===== config.mk =====
export PLATFORM = asap7
export DESIGN_NAME = compare_result_monitor
export DESIGN_NICKNAME = d
export VERILOG_FILES = /design/src/rtl/compare_result_monitor.sv
export SDC_FILE = /design/constraint.sdc
export NUM_CORES = 1
export LEC_CHECK = 0
export BUFFER_PORTS_ARGS = -buffer_cell BUFx2_ASAP7_75t_R
export CORE_UTILIZATION = 45
export CORNER = TC
export DETAILED_ROUTE_END_ITERATION = 7
export PLACE_DENSITY = 0.65
export REMOVE_ABC_BUFFERS = 1
export SLEW_MARGIN = 20
export SYNTH_ARGS = -nofsm -noshare
export SYNTH_HDL_FRONTEND = slang
export SYNTH_SLANG_ARGS = --single-unit

===== constraint.sdc =====
# times in ps, capacitances in fF
create_clock -name clk -period 462 [get_ports clk]
set_input_delay 138.6 -clock clk [delete_from_list [all_inputs] [get_ports clk]]
set_output_delay 138.6 -clock clk [all_outputs]
set_load 2 [all_outputs]

===== src/rtl/compare_result_monitor.sv =====
// ---------------------------------------------------------------------------
// compare_result_monitor
//
// Watches the equality result coming out of the upstream E/F compare pipeline
// and keeps running statistics:
//   - match_cnt / mismatch_cnt : saturating sample counters
//   - run_len                  : current streak of consecutive mismatches
//   - fail                     : sticky flag once the streak reaches FAIL_THRESH
//
// After start, the first WARMUP_CYCLES cycles are spent in WARMUP so that
// stale results still draining out of the pipeline are not counted.
//
// Counts accumulate across runs; only clear or rst_n zero them. Once in FAIL
// everything is frozen until clear or rst_n.
//
// Optional feature (macro MON_HISTORY_EN):
//   adds output hist[7:0], a shift register of the last eight MONITOR samples
//   (newest in bit 0), cleared by clear or rst_n.
//
// State table
//   state   | meaning
//   IDLE    | waiting for start, counts held
//   WARMUP  | pipeline filling, eq_in ignored, warm-up counter running down
//   MONITOR | eq_in sampled every cycle
//   FAIL    | consecutive-mismatch limit hit, everything frozen
// ---------------------------------------------------------------------------
module compare_result_monitor #(
    parameter int unsigned WARMUP_CYCLES = 3,
    parameter int unsigned CNT_W         = 16,
    parameter int unsigned FAIL_THRESH   = 4
) (
    input  logic             clk,
    input  logic             rst_n,
    input  logic             start,
    input  logic             stop,
    input  logic             clear,
    input  logic             eq_in,
    output logic [CNT_W-1:0] match_cnt,
    output logic [CNT_W-1:0] mismatch_cnt,
    output logic [3:0]       run_len,
    output logic             fail,
    output logic             busy,
    output logic [1:0]       state
`ifdef MON_HISTORY_EN
    ,
    output logic [7:0]       hist
`endif
);

    localparam logic [1:0] ST_IDLE    = 2'b00;
    localparam logic [1:0] ST_WARMUP  = 2'b01;
    localparam logic [1:0] ST_MONITOR = 2'b10;
    localparam logic [1:0] ST_FAIL    = 2'b11;

    // Warm-up counter is only as wide as the configured warm-up length needs.
    localparam int unsigned WU_W = (WARMUP_CYCLES > 1) ? $clog2(WARMUP_CYCLES + 1) : 1;
    localparam logic [WU_W-1:0]  WU_LOAD  = WU_W'(WARMUP_CYCLES);
    localparam logic [WU_W-1:0]  WU_ONE   = WU_W'(1);
    localparam logic [3:0]       RUN_MAX  = 4'(FAIL_THRESH);
    localparam logic [CNT_W-1:0] CNT_MAX  = '1;
    localparam logic [CNT_W-1:0] CNT_ONE  = CNT_W'(1);

    logic [1:0]       state_q,    state_d;
    logic [WU_W-1:0]  wu_cnt_q,   wu_cnt_d;
    logic [CNT_W-1:0] match_q,    match_d;
    logic [CNT_W-1:0] mismatch_q, mismatch_d;
    logic [3:0]       run_q,      run_d;
    logic             fail_q,     fail_d;
    logic             busy_q,     busy_d;

    // High on cycles where eq_in is actually taken as a MONITOR sample.
    logic             sample_en;

    // Next-state and counter update; clear beats stop, stop beats FSM advance.
    always_comb begin
        state_d    = state_q;
        wu_cnt_d   = wu_cnt_q;
        match_d    = match_q;
        mismatch_d = mismatch_q;
        run_d      = run_q;
        fail_d     = fail_q;
        sample_en  = 1'b0;

        if (clear) begin
            state_d    = ST_IDLE;
            wu_cnt_d   = '0;
            match_d    = '0;
            mismatch_d = '0;
            run_d      = '0;
            fail_d     = 1'b0;
        end else begin
            case (state_q)
                ST_IDLE: begin
                    if (start) begin
                        // Counts carry over between runs; only the streak restarts.
                        run_d = '0;
                        if (WARMUP_CYCLES == 0) begin
                            state_d  = ST_MONITOR;
                            wu_cnt_d = '0;
                        end else begin
                            state_d  = ST_WARMUP;
                            wu_cnt_d = WU_LOAD;
                        end
                    end
                end

                ST_WARMUP: begin
                    if (stop) begin
                        state_d  = ST_IDLE;
                        wu_cnt_d = '0;
                    end else if (wu_cnt_q <= WU_ONE) begin
                        // Last warm-up cycle: the next cycle is the first real sample.
                        state_d  = ST_MONITOR;
                        wu_cnt_d = '0;
                    end else begin
                        wu_cnt_d = wu_cnt_q - WU_ONE;
                    end
                end

                ST_MONITOR: begin
                    if (stop) begin
                        // The sample presented alongside stop is dropped.
                        state_d = ST_IDLE;
                    end else begin
                        sample_en = 1'b1;
                        if (eq_in) begin
                            if (match_q != CNT_MAX) begin
                                match_d = match_q + CNT_ONE;
                            end
                            run_d = '0;
                        end else begin
                            if (mismatch_q != CNT_MAX) begin
                                mismatch_d = mismatch_q + CNT_ONE;
                            end
                            if (run_q >= (RUN_MAX - 4'd1)) begin
                                run_d   = RUN_MAX;
                                state_d = ST_FAIL;
                                fail_d  = 1'b1;
                            end else begin
                                run_d = run_q + 4'd1;
                            end
                        end
                    end
                end

                ST_FAIL: begin
                    // Frozen: start, stop and eq_in have no effect here.
                    state_d = ST_FAIL;
                    fail_d  = 1'b1;
                end

                default: begin
                    state_d = ST_IDLE;
                end
            endcase
        end

        busy_d = (state_d != ST_IDLE);
    end

    // State and counter registers with asynchronous reset.
    always_ff @(posedge clk or negedge rst_n) begin
        if (!rst_n) begin
            state_q    <= ST_IDLE;
            wu_cnt_q   <= '0;
            match_q    <= '0;
            mismatch_q <= '0;
            run_q      <= '0;
            fail_q     <= 1'b0;
            busy_q     <= 1'b0;
        end else begin
            state_q    <= state_d;
            wu_cnt_q   <= wu_cnt_d;
            match_q    <= match_d;
            mismatch_q <= mismatch_d;
            run_q      <= run_d;
            fail_q     <= fail_d;
            busy_q     <= busy_d;
        end
    end

    assign state        = state_q;
    assign match_cnt    = match_q;
    assign mismatch_cnt = mismatch_q;
    assign run_len      = run_q;
    assign fail         = fail_q;
    assign busy         = busy_q;

`ifdef MON_HISTORY_EN
    logic [7:0] hist_q;

    // Sample history: shifts only on cycles that were counted as samples.
    always_ff @(posedge clk or negedge rst_n) begin
        if (!rst_n) begin
            hist_q <= '0;
        end else if (clear) begin
            hist_q <= '0;
        end else if (sample_en) begin
            hist_q <= {hist_q[6:0], eq_in};
        end
    end

    assign hist = hist_q;
`else
    // No history register in this build; the sample strobe has no consumer.
    logic unused_sample_en;
    assign unused_sample_en = sample_en;
`endif

endmodule


==> flow_summary.json, run 1 <==
{
  "status": "finished clean",
  "max_freq_mhz": 2699,
  "relSlewSlack_pct": 42.27,
  "rows": 32,
  "die_y_microns": 10.94,
  "swShare_pct": 33.39,
  "cts_buffers": 5,
  "setup_ws_ps": 91.50,
  "ir_drop_mv": 1.082,
  "cts_resized": 0,
  "rsz0062_at_grt": "false",
  "fin_skew_ps": 5.540,
  "fin_crit_sh_pct": 80.20,
  "cp-start-kind": "register",
  "r2r-start": "state[1]",
  "drc_errors": 0,
  "die-area_sq_um": 119.6,
  "pre_cts_ws_ps": 85.80,
  "grt_overflow_total": 0,
  "vias": 2657,
  "cp.required_ps": 323,
  "hp-class": "reg2reg",
  "fin_tns_setup_ps": 0,
  "pwr-share-clk_pct": 44.1,
  "worst-path-buf-inv": 2,
  "internal_power_w": 0.0001029,
  "antenna_cells": 0,
  "combPwrFrac_pct": 14.6,
  "maxSlewViolCount": 0,
  "p_per_area_nw_per_um2": 3637,
  "seq_power_share_pct": 41.3,
  "min-delay-start": "fail",
  "worstPathArrival_ps": 232,
  "slowest_stage": "DFFASRHQNx1",
  "routedWlPerCell_microns": 1.627,
  "drive_above_1_share_pct": 25.00,
  "path_class": "reg2out",
  "synthCells": 265,
  "design.core.area_sq_um": 76.98,
  "slowest_delay_ps": 99,
  "p_switching_w": 0.00005159,
  "ant_nets": 0,
  "critPathMaxFanout": 12,
  "cts_htree_levels": 2,
  "clk-insertion-delay-late_ps": 54,
  "final_nets": 349,
  "ys_seq_elements": 41,
  "root_buffer": "BUFx2",
  "area_growth_pct": 18.21,
  "cts_hold_buf": 0,
  "grt_max_degree": 42,
  "cts_tree": "done",
  "start_util_pct": 46.69,
  "die_w_microns": 10.94,
  "setup_viol": 0,
  "avgSynthCellArea_sq_um": 0.1356,
  "dr.pass1.iters": 2,
  "crit_chain": "INVx1 -> BUFx2",
  "synth_cell_type_count": 32,
  "instances_no_fill": 408,
  "syn_area_sq_um": 35.94,
  "via_per_inst": 6.512,
  "r2r_end": "match_cnt[15]",
  "clk_path_buf_depth": 2,
  "grt_pass1_wl_microns": 1109,
  "grt_usage_pct": 6.904,
  "grt_pass1_vias": 2447,
  "hold_viol": 0,
  "period_needed_ps": 370.5,
  "dp_cells": 400,
  "rrSetupSlack_ps": 127,
  "p_leak_nw": 31.37,
  "clk_pin_slew_ps": 38,
  "cts.sinks": 41,
  "path_delay_family": "flip-flops",
  "min_to": "fail",
  "max_cap_violations": 0,
  "routabilityCongestion": 0.5441,
  "ys_seq_area_share_pct": 43.25,
  "io_pins": 46,
  "min_path_cells": 1,
  "cp-end-kind": "output port",
  "synth_warnings": 1,
  "r2r_cells": 5,
  "dpl.hpwl_microns": 502,
  "worstMarginPinSlew_ps": 184.7,
  "first_iter_violations": 127,
  "cts_setup_buffers": 0,
  "wl_microns": 664,
  "io_buffers": 44,
  "hold_ws_ps": 58.27
}
==> layer usage <==
layer  global-route usage [%]  up-vias  wire [microns]
M1                          -     1013               -
M6                          0        0               0
M5                      2.105        0              22
M3                      13.79      145             329
M2                      15.86     1472             266
M7                          0        -               0
M4                      1.961       27              46
==> area by class of cell <==
| cell class | instances | area (sq um) |
|---|---|---|
| clock buffer | 8 | 0.9185 |
| fill | 474 | 34.50 |
| inverter | 47 | 2.100 |
| multi-input combinational | 159 | 16.75 |
| sequential | 41 | 15.54 |
| tap | 64 | 1.866 |
| tie | 42 | 1.837 |
| timing repair buffer | 47 | 3.470 |
==> metrics by stage <==
stage          total power [W]  cell area, sq um  utilization [%]
3_3_place_gp        0.00008848             41.57            54.00
4_1_cts              0.0001556             42.49            55.19
2_1_floorplan       0.00008080             36.23                -
6_report             0.0001545             42.49            55.19
3_5_place_dp        0.00008856             41.57            54.00
5_1_grt              0.0001601             42.49            55.19
==> sequential cells by signal, indices dropped and copies added, names as in the netlist <==
signal and flops:
fail 1, mismatch_cnt 16, match_cnt 16, state 2
wu_cnt_q 2, run_len 3, busy 1
==> worst register-to-register path, stage by stage, from the launching register on <==
cell and delay (ps):
DFFASRHQNx1 99, INVx1 47, AND4x1 70, OAI22x1 39, OR5x1 56, OAI21x1 10
==> kinds of logic (layout without fill, tap and decap cells) <==
logic type	Yosys count	in the layout	share of synthesized area [%]
flip-flops	41	41	43.25
XOR/XNOR	5	5	2.434
other	2	42	0.2434
buffers and inverters	63	102	9.899
AND/OR/NAND/NOR	93	93	25.11
AO/OA/AOI/OAI	61	61	19.07
==> synthesized netlist by cell type <==
cell          n  area share, %
DFFASRHQNx1  41             43
AND2x2        3           0.73
BUFx6f        3            1.2
INVx4         1           0.24
OR2x2         7            1.7
AND4x1        6            1.7
OR3x1        22            5.4
TIELOx1       1           0.12
INVx1        46            5.6
OAI22x1       2           0.81
BUFx2        10            2.0
BUFx3         2           0.49
OAI21x1      13            4.2
AO21x1       16            3.9
AND2x4        2           0.81
NOR3x1        2           0.89
OR4x1        10            2.8
OA21x2        6            1.7
AND3x2        1           0.28
NOR2x1       13            3.2
AO32x1        2           0.65
XNOR2x1       5            2.4
BUFx4f        1           0.32
OA211x2      10            3.2
NAND2x1       6            1.5
OR5x1         9            2.9
AND5x1        1           0.32
AOI211x1      4            1.9
TIEHIx1       1           0.12
AND3x1       10            2.4
OR2x6         1           0.49
AOI21x1       8            2.6
==> worst max-delay path by stage <==
stage	end	from	cells past startpoint	slack [ps]
floorplan	run_len[0]	clear	4	116
global placement	match_cnt[15]	stop	6	87
detailed placement	match_cnt[15]	stop	6	86
CTS	state[1]	state[1]	2	91
global route	state[1]	state[1]	2	80
finish	state[1]	state[1]	2	91
==> cell usage in the layout, fill, tap and decap left out, types with 3 or more instances in the layout <==
master,instances
BUFx2,49
INVx1,46
DFFASRHQNx1,41
TIEHIx1,41
OR3x1,22
AO21x1,16
NOR2x1,13
OAI21x1,13
OR4x1,10
OA211x2,10
AND3x1,10
OR5x1,9
AOI21x1,8
OR2x2,7
OA21x2,6
AND4x1,6
NAND2x1,6
XNOR2x1,5
AOI211x1,4
AND2x2,3
BUFx3,3
==> power by group through the flow <==
stage          combinational [W]  sequential (W)  clock (W)
4_1_cts                0.0000225       0.0000638  0.0000693
2_1_floorplan          0.0000150       0.0000658          0
5_1_grt                0.0000239       0.0000640  0.0000723
6_report               0.0000225       0.0000638  0.0000681
3_5_place_dp           0.0000224       0.0000661          0
3_3_place_gp           0.0000224       0.0000661          0
Note: power is estimated with default switching activity, not from simulation.
==> inputs of run 2 (changes only) <==
Settings changed: PLACE_DENSITY 0.65 to 0.68.
Clock period 462 ps to 300 ps, I/O delays scaled along.
==> flow_summary.json, run 2 (synthesis results as in run 1) <==
{
  "status": "finished clean",
  "cts_resized": 0,
  "io_pins": 46,
  "drc_errors": 0,
  "clk_path_buf_depth": 2,
  "area_growth_pct": 28.23,
  "cts_buffers": 5,
  "endpoint": "match_cnt[10]",
  "fin_crit_sh_pct": 96.45,
  "final_common_cell": "BUFx2",
  "vias": 2834,
  "grt_max_degree": 42,
  "fin_skew_ps": 5.491,
  "clk-insertion-delay-late_ps": 55,
  "dr.pass1.iters": 3,
  "r2r-start": "match_cnt[6]",
  "cts_tree": "done",
  "critPathMaxFanout": 5,
  "maxSlewViolCount": 0,
  "grt_pass1_vias": 2707,
  "start_util_pct": 46.69,
  "cp-start-kind": "register",
  "register_area_sq_um": 15.54,
  "cts_htree_levels": 2,
  "worstPathArrival_ps": 327,
  "ir_drop_mv": 2.062,
  "grt_overflow_total": 0,
  "routedWlPerCell_microns": 1.582,
  "hp-class": "reg2reg",
  "swShare_pct": 34.38,
  "instances_no_fill": 450,
  "period_needed_ps": 289.4,
  "p_switching_w": 0.00008166,
  "clk_pin_slew_ps": 39,
  "cts_hold_buf": 0,
  "placed_area_sq_um": 45.24,
  "pwr-share-clk_pct": 42.7,
  "grt_usage_pct": 7.383,
  "p_leak_nw": 39.53,
  "seq_power_share_pct": 40.6,
  "relSlewSlack_pct": 44.04,
  "cts.sinks": 41,
  "grt_pass1_wl_microns": 1182,
  "routabilityCongestion": 0.5580,
  "design.core.area_sq_um": 76.98,
  "cts_setup_buffers": 0,
  "worstMarginPinSlew_ps": 179.1,
  "final_nets": 391,
  "crit_path_start": "match_cnt[6]",
  "cp.required_ps": 337,
  "max_freq_mhz": 3456,
  "hold_viol": 0,
  "r2r_end": "match_cnt[10]",
  "multiInputGateArea_sq_um": 16.75,
  "path_class": "reg2reg",
  "drive_above_1_share_pct": 33.16,
  "ant_nets": 0,
  "layout_common_cells": "BUFx2 (50), INVx1 (46), BUFx3 (45)",
  "rows": 32,
  "die_y_microns": 10.94,
  "root_buffer": "BUFx2",
  "dp_cells": 442,
  "dpl.hpwl_microns": 561.6,
  "rrSetupSlack_ps": 11,
  "stdcell_area_sq_um": 46.09,
  "setup_viol": 0,
  "die-area_sq_um": 119.6,
  "p_per_area_nw_per_um2": 5153,
  "n_fill_cell": 470,
  "power_w": 0.0002375,
  "internal_power_w": 0.0001558,
  "combPwrFrac_pct": 16.8,
  "cp-end-kind": "register",
  "max_cap_violations": 0,
  "rsz0062_at_grt": "false",
  "die_w_microns": 10.94,
  "via_per_inst": 6.298,
  "io_buffers": 44,
  "r2r_cells": 6,
  "wl_microns": 712,
  "antenna_cells": 0,
  "first_iter_violations": 33
}
## run 2: cell types whose count changed in the layout (fill, tap and decap cells not counted)
cell | previous run | this run
BUFx10 | 1 | 2
BUFx2 | 49 | 50
BUFx3 | 3 | 45
BUFx8 | 2 | 0
## run 2: how the worst min path moves through the flow
stage,start,to,depth (start not counted)
final,match_cnt[15],match_cnt[15],1
after floorplan,fail,fail,1
after CTS,match_cnt[15],match_cnt[15],1
after global routing,match_cnt[15],match_cnt[15],1
after detailed placement,match_cnt[15],match_cnt[15],1
after global placement,fail,fail,1
## run 2: layout make-up
| cell class | count | area share, % |
|---|---|---|
| Clock buffer | 8 | 1.835 |
| Sequential cell | 41 | 33.72 |
| Multi-Input combinational cell | 159 | 36.35 |
| Timing Repair Buffer | 89 | 15.50 |
| Inverter | 47 | 4.556 |
| Tap cell | 64 | 4.049 |
| Tie cell | 42 | 3.986 |
## run 2: metal layers
layer | GRT usage, % | part of all wire [%] | wire (microns)
M4 | 2.326 | 8.7 | 62
M2 | 16.24 | 38 | 267
M3 | 15.19 | 50 | 356
M7 | 0 | 0 | 0
M6 | 0 | 0 | 0
M5 | 2.208 | 3.4 | 24
## run 2: power by group through the flow
| stage | clock network (W) | registers [W] | logic (W) |
|---|---|---|---|
| floorplan | 0 | 0.000101 | 0.0000231 |
| global placement | 0 | 0.0000999 | 0.0000395 |
| detailed placement | 0 | 0.000100 | 0.0000397 |
| CTS | 0.000102 | 0.0000964 | 0.0000398 |
| global route | 0.000106 | 0.0000965 | 0.0000420 |
| finish | 0.000101 | 0.0000964 | 0.0000398 |
## run 2: critical path, stage by stage (launching register included)
cell	delay [ps]
DFFASRHQNx1	70
OR5x1	57
OR3x1	45
BUFx3	31
OR2x2	30
AO21x1	25
NAND2x1	13
## run 2: through the flow
step / setup WS [ps] / setup TNS (ps) / hold WS, ps / util [%]
global placement: 5.485 / 0 / 60.16 / 58.77
finish: 10.65 / 0 / 57.80 / 59.87
CTS: 9.871 / 0 / 57.88 / 59.87
detailed placement: 2.106 / 0 / 60.52 / 58.77
global route: 3.953 / 0 / 60.00 / 59.87
floorplan: -17.69 / -34.94 / 55.74 / -
==> inputs of run 3 (changes only) <==
Settings changed: ABC_AREA set to 1, MAX_ROUTING_LAYER set to M5, PLACE_DENSITY 0.68 to 0.65.
Clock period 300 ps to 330 ps, I/O delays scaled along.
==> flow_summary.json, run 3 <==
{
  "cts_setup_buffers": 0,
  "grt_overflow_total": 0,
  "design.core.area_sq_um": 89.81,
  "yosys.area.top_type_share_pct": 37.69,
  "slowest_stage": "DFFASRHQNx1",
  "worstPathArrival_ps": 353,
  "grt_max_degree": 42,
  "critPathMaxFanout": 9,
  "via_per_inst": 6.000,
  "die_w_microns": 11.57,
  "clk_path_buf_depth": 2,
  "finalCoreUtilization_pct": 54.30,
  "layout_common_cells": "INVx1 (55), BUFx2 (50), NOR2x1 (45)",
  "p_leak_nw": 35.20,
  "period_needed_ps": 316.3,
  "first_iter_violations": 67,
  "cts_hold_buf": 0,
  "clk_pin_slew_ps": 35,
  "power_w": 0.0002225,
  "cts_buffers": 5,
  "worstMarginPinSlew_ps": 187.7,
  "worst-path-buf-inv": 3,
  "wl_microns": 730,
  "antenna_cells": 0,
  "rsz0062_at_grt": "false",
  "slowest_delay_ps": 92,
  "fin_skew_ps": 6.093,
  "routedWlPerCell_microns": 1.511,
  "synth_warnings": 1,
  "grt_pass1_vias": 2746,
  "register_area_sq_um": 15.54,
  "ys_seq_elements": 41,
  "grt_use_m2_pct": 17.17,
  "synthTopCellsByCount": "INVx1 (55), NOR2x1 (45), NAND2x1 (42), DFFASRHQNx1 (41), OAI21x1 (28)",
  "yosysMostFrequentCell": "INVx1",
  "fin_crit_sh_pct": 95.83,
  "drive_above_1_share_pct": 22.28,
  "die-area_sq_um": 133.9,
  "grt_pass1_wl_microns": 1237,
  "use_m3_pct": 13.26,
  "n_fill_cell": 517,
  "ys_seq_area_share_pct": 37.69,
  "max_freq_mhz": 3162,
  "avgSynthCellArea_sq_um": 0.1273,
  "cts_htree_levels": 2,
  "cp-start-kind": "register",
  "start_util_pct": 45.91,
  "fin_tns_setup_ps": 0,
  "area_growth_pct": 18.28,
  "p_per_area_nw_per_um2": 4563,
  "synthCells": 324,
  "ys_async_sr_fraction_pct": 100.0,
  "status": "finished clean",
  "dp_cells": 476,
  "instances_no_fill": 483,
  "final_nets": 419,
  "cp-end-kind": "register",
  "vias": 2898,
  "path_class": "reg2reg",
  "root_buffer": "BUFx2",
  "path_delay_family": "flip-flops",
  "ir_drop_mv": 2.013,
  "yosysTopAreaCell": "DFFASRHQNx1",
  "relSlewSlack_pct": 41.35,
  "rows": 35,
  "crit_chain": "INVx4 -> NAND2x1 -> NOR2x1 -> INVx1 -> AOI21x1 -> INVx1 -> NOR2x1 -> OA21x2",
  "drc_errors": 0,
  "ant_nets": 0,
  "grt_use_m4_pct": 1.427,
  "cts_resized": 0,
  "ys.flop_type": "DFFASRHQNx1",
  "cp.required_ps": 367,
  "multiInputGateArea_sq_um": 22.16,
  "top_usage_layer": "M2",
  "dr.pass1.iters": 4,
  "dpl.hpwl_microns": 561.4,
  "routabilityCongestion": 0.5581,
  "final_common_cell": "INVx1",
  "maxSlewViolCount": 0,
  "setup_viol": 0,
  "io_pins": 46,
  "synth_area_leaders": "DFFASRHQNx1 (38%), NOR2x1 (9.5%), NAND2x1 (8.9%)",
  "hold_viol": 0,
  "cts.sinks": 41,
  "synth_cell_type_count": 29,
  "hp-class": "reg2reg",
  "syn_area_sq_um": 41.23,
  "io_buffers": 44,
  "grt_usage_pct": 8.979,
  "cts_tree": "done",
  "max_cap_violations": 0,
  "clk-insertion-delay-late_ps": 54,
  "die_y_microns": 11.57
}
==> run 3: changes by cell type after synthesis, moves of 6 or more <==
cell	delta
AND2x2	+7
AOI21x1	+10
INVx1	+9
NAND2x1	+36
NAND3x1	+7
NOR2x1	+32
OA211x2	-9
OAI21x1	+15
OR2x2	-6
OR3x1	-19
OR4x1	-8
OR5x1	-9
==> run 3: metrics by stage <==
step | instance area [sq um] | worst slack [ps] | hold WS (ps)
floorplan | 42.03 | -131.4 | 55.74
global placement | 48.16 | 16.06 | 58.38
detailed placement | 48.16 | 11.80 | 59.23
CTS | 48.77 | 15.04 | 57.51
global route | 48.77 | 1.786 | 58.27
finish | 48.77 | 13.75 | 56.61
==> run 3: per-layer routing <==
metal | vias to the layer above | wire (microns)
M3 | 105 | 347
M4 | 27 | 36
M7 | - | 0
M5 | 0 | 24
M2 | 1616 | 321
M1 | 1150 | -
M6 | 0 | 0
==> run 3: power breakdown <==
group | total (W) | switching [W] | internal [W]
clock | 0.0000749 | 0.0000463 | 0.0000286
sequential | 0.0000967 | 0.00000568 | 0.0000910
combinational | 0.0000509 | 0.0000330 | 0.0000178
total | 0.000223 | 0.0000850 | 0.000138
==> run 3: worst paths after layout <==
| check | startpoint | endpoint | slack [ps] | depth (start not counted) |
|---|---|---|---|---|
| setup / recovery | state[1] | mismatch_cnt[6] | 14 | 8 |
| hold / removal | fail | fail | 57 | 1 |
| hold reg to reg | fail | fail | 57 | 1 |
| min in group asynchronous | rst_n | match_cnt[4] | 76 | 1 |
| max in group asynchronous | rst_n | fail | 215 | 1 |
| setup reg to reg | state[1] | mismatch_cnt[6] | 14 | 8 |
==> run 3: cell type report <==
type,count,share of cell area [%]
tie,42,3.767
sequential,41,31.87
clock buffer,7,1.256
timing repair buffer,52,8.371
inverter,56,5.112
multi-input combinational,215,45.44
tap,70,4.185
==> run 3: cell families (layout without fill, tap and decap cells) <==
group | Yosys count | after routing | share of synthesized area, %
buf+inv | 66 | 115 | 8.345
flops | 41 | 41 | 37.69
simple gates | 132 | 132 | 31.22
other cells | 2 | 42 | 0.2122
compound gates | 78 | 78 | 20.58
xor+xnor | 5 | 5 | 1.945
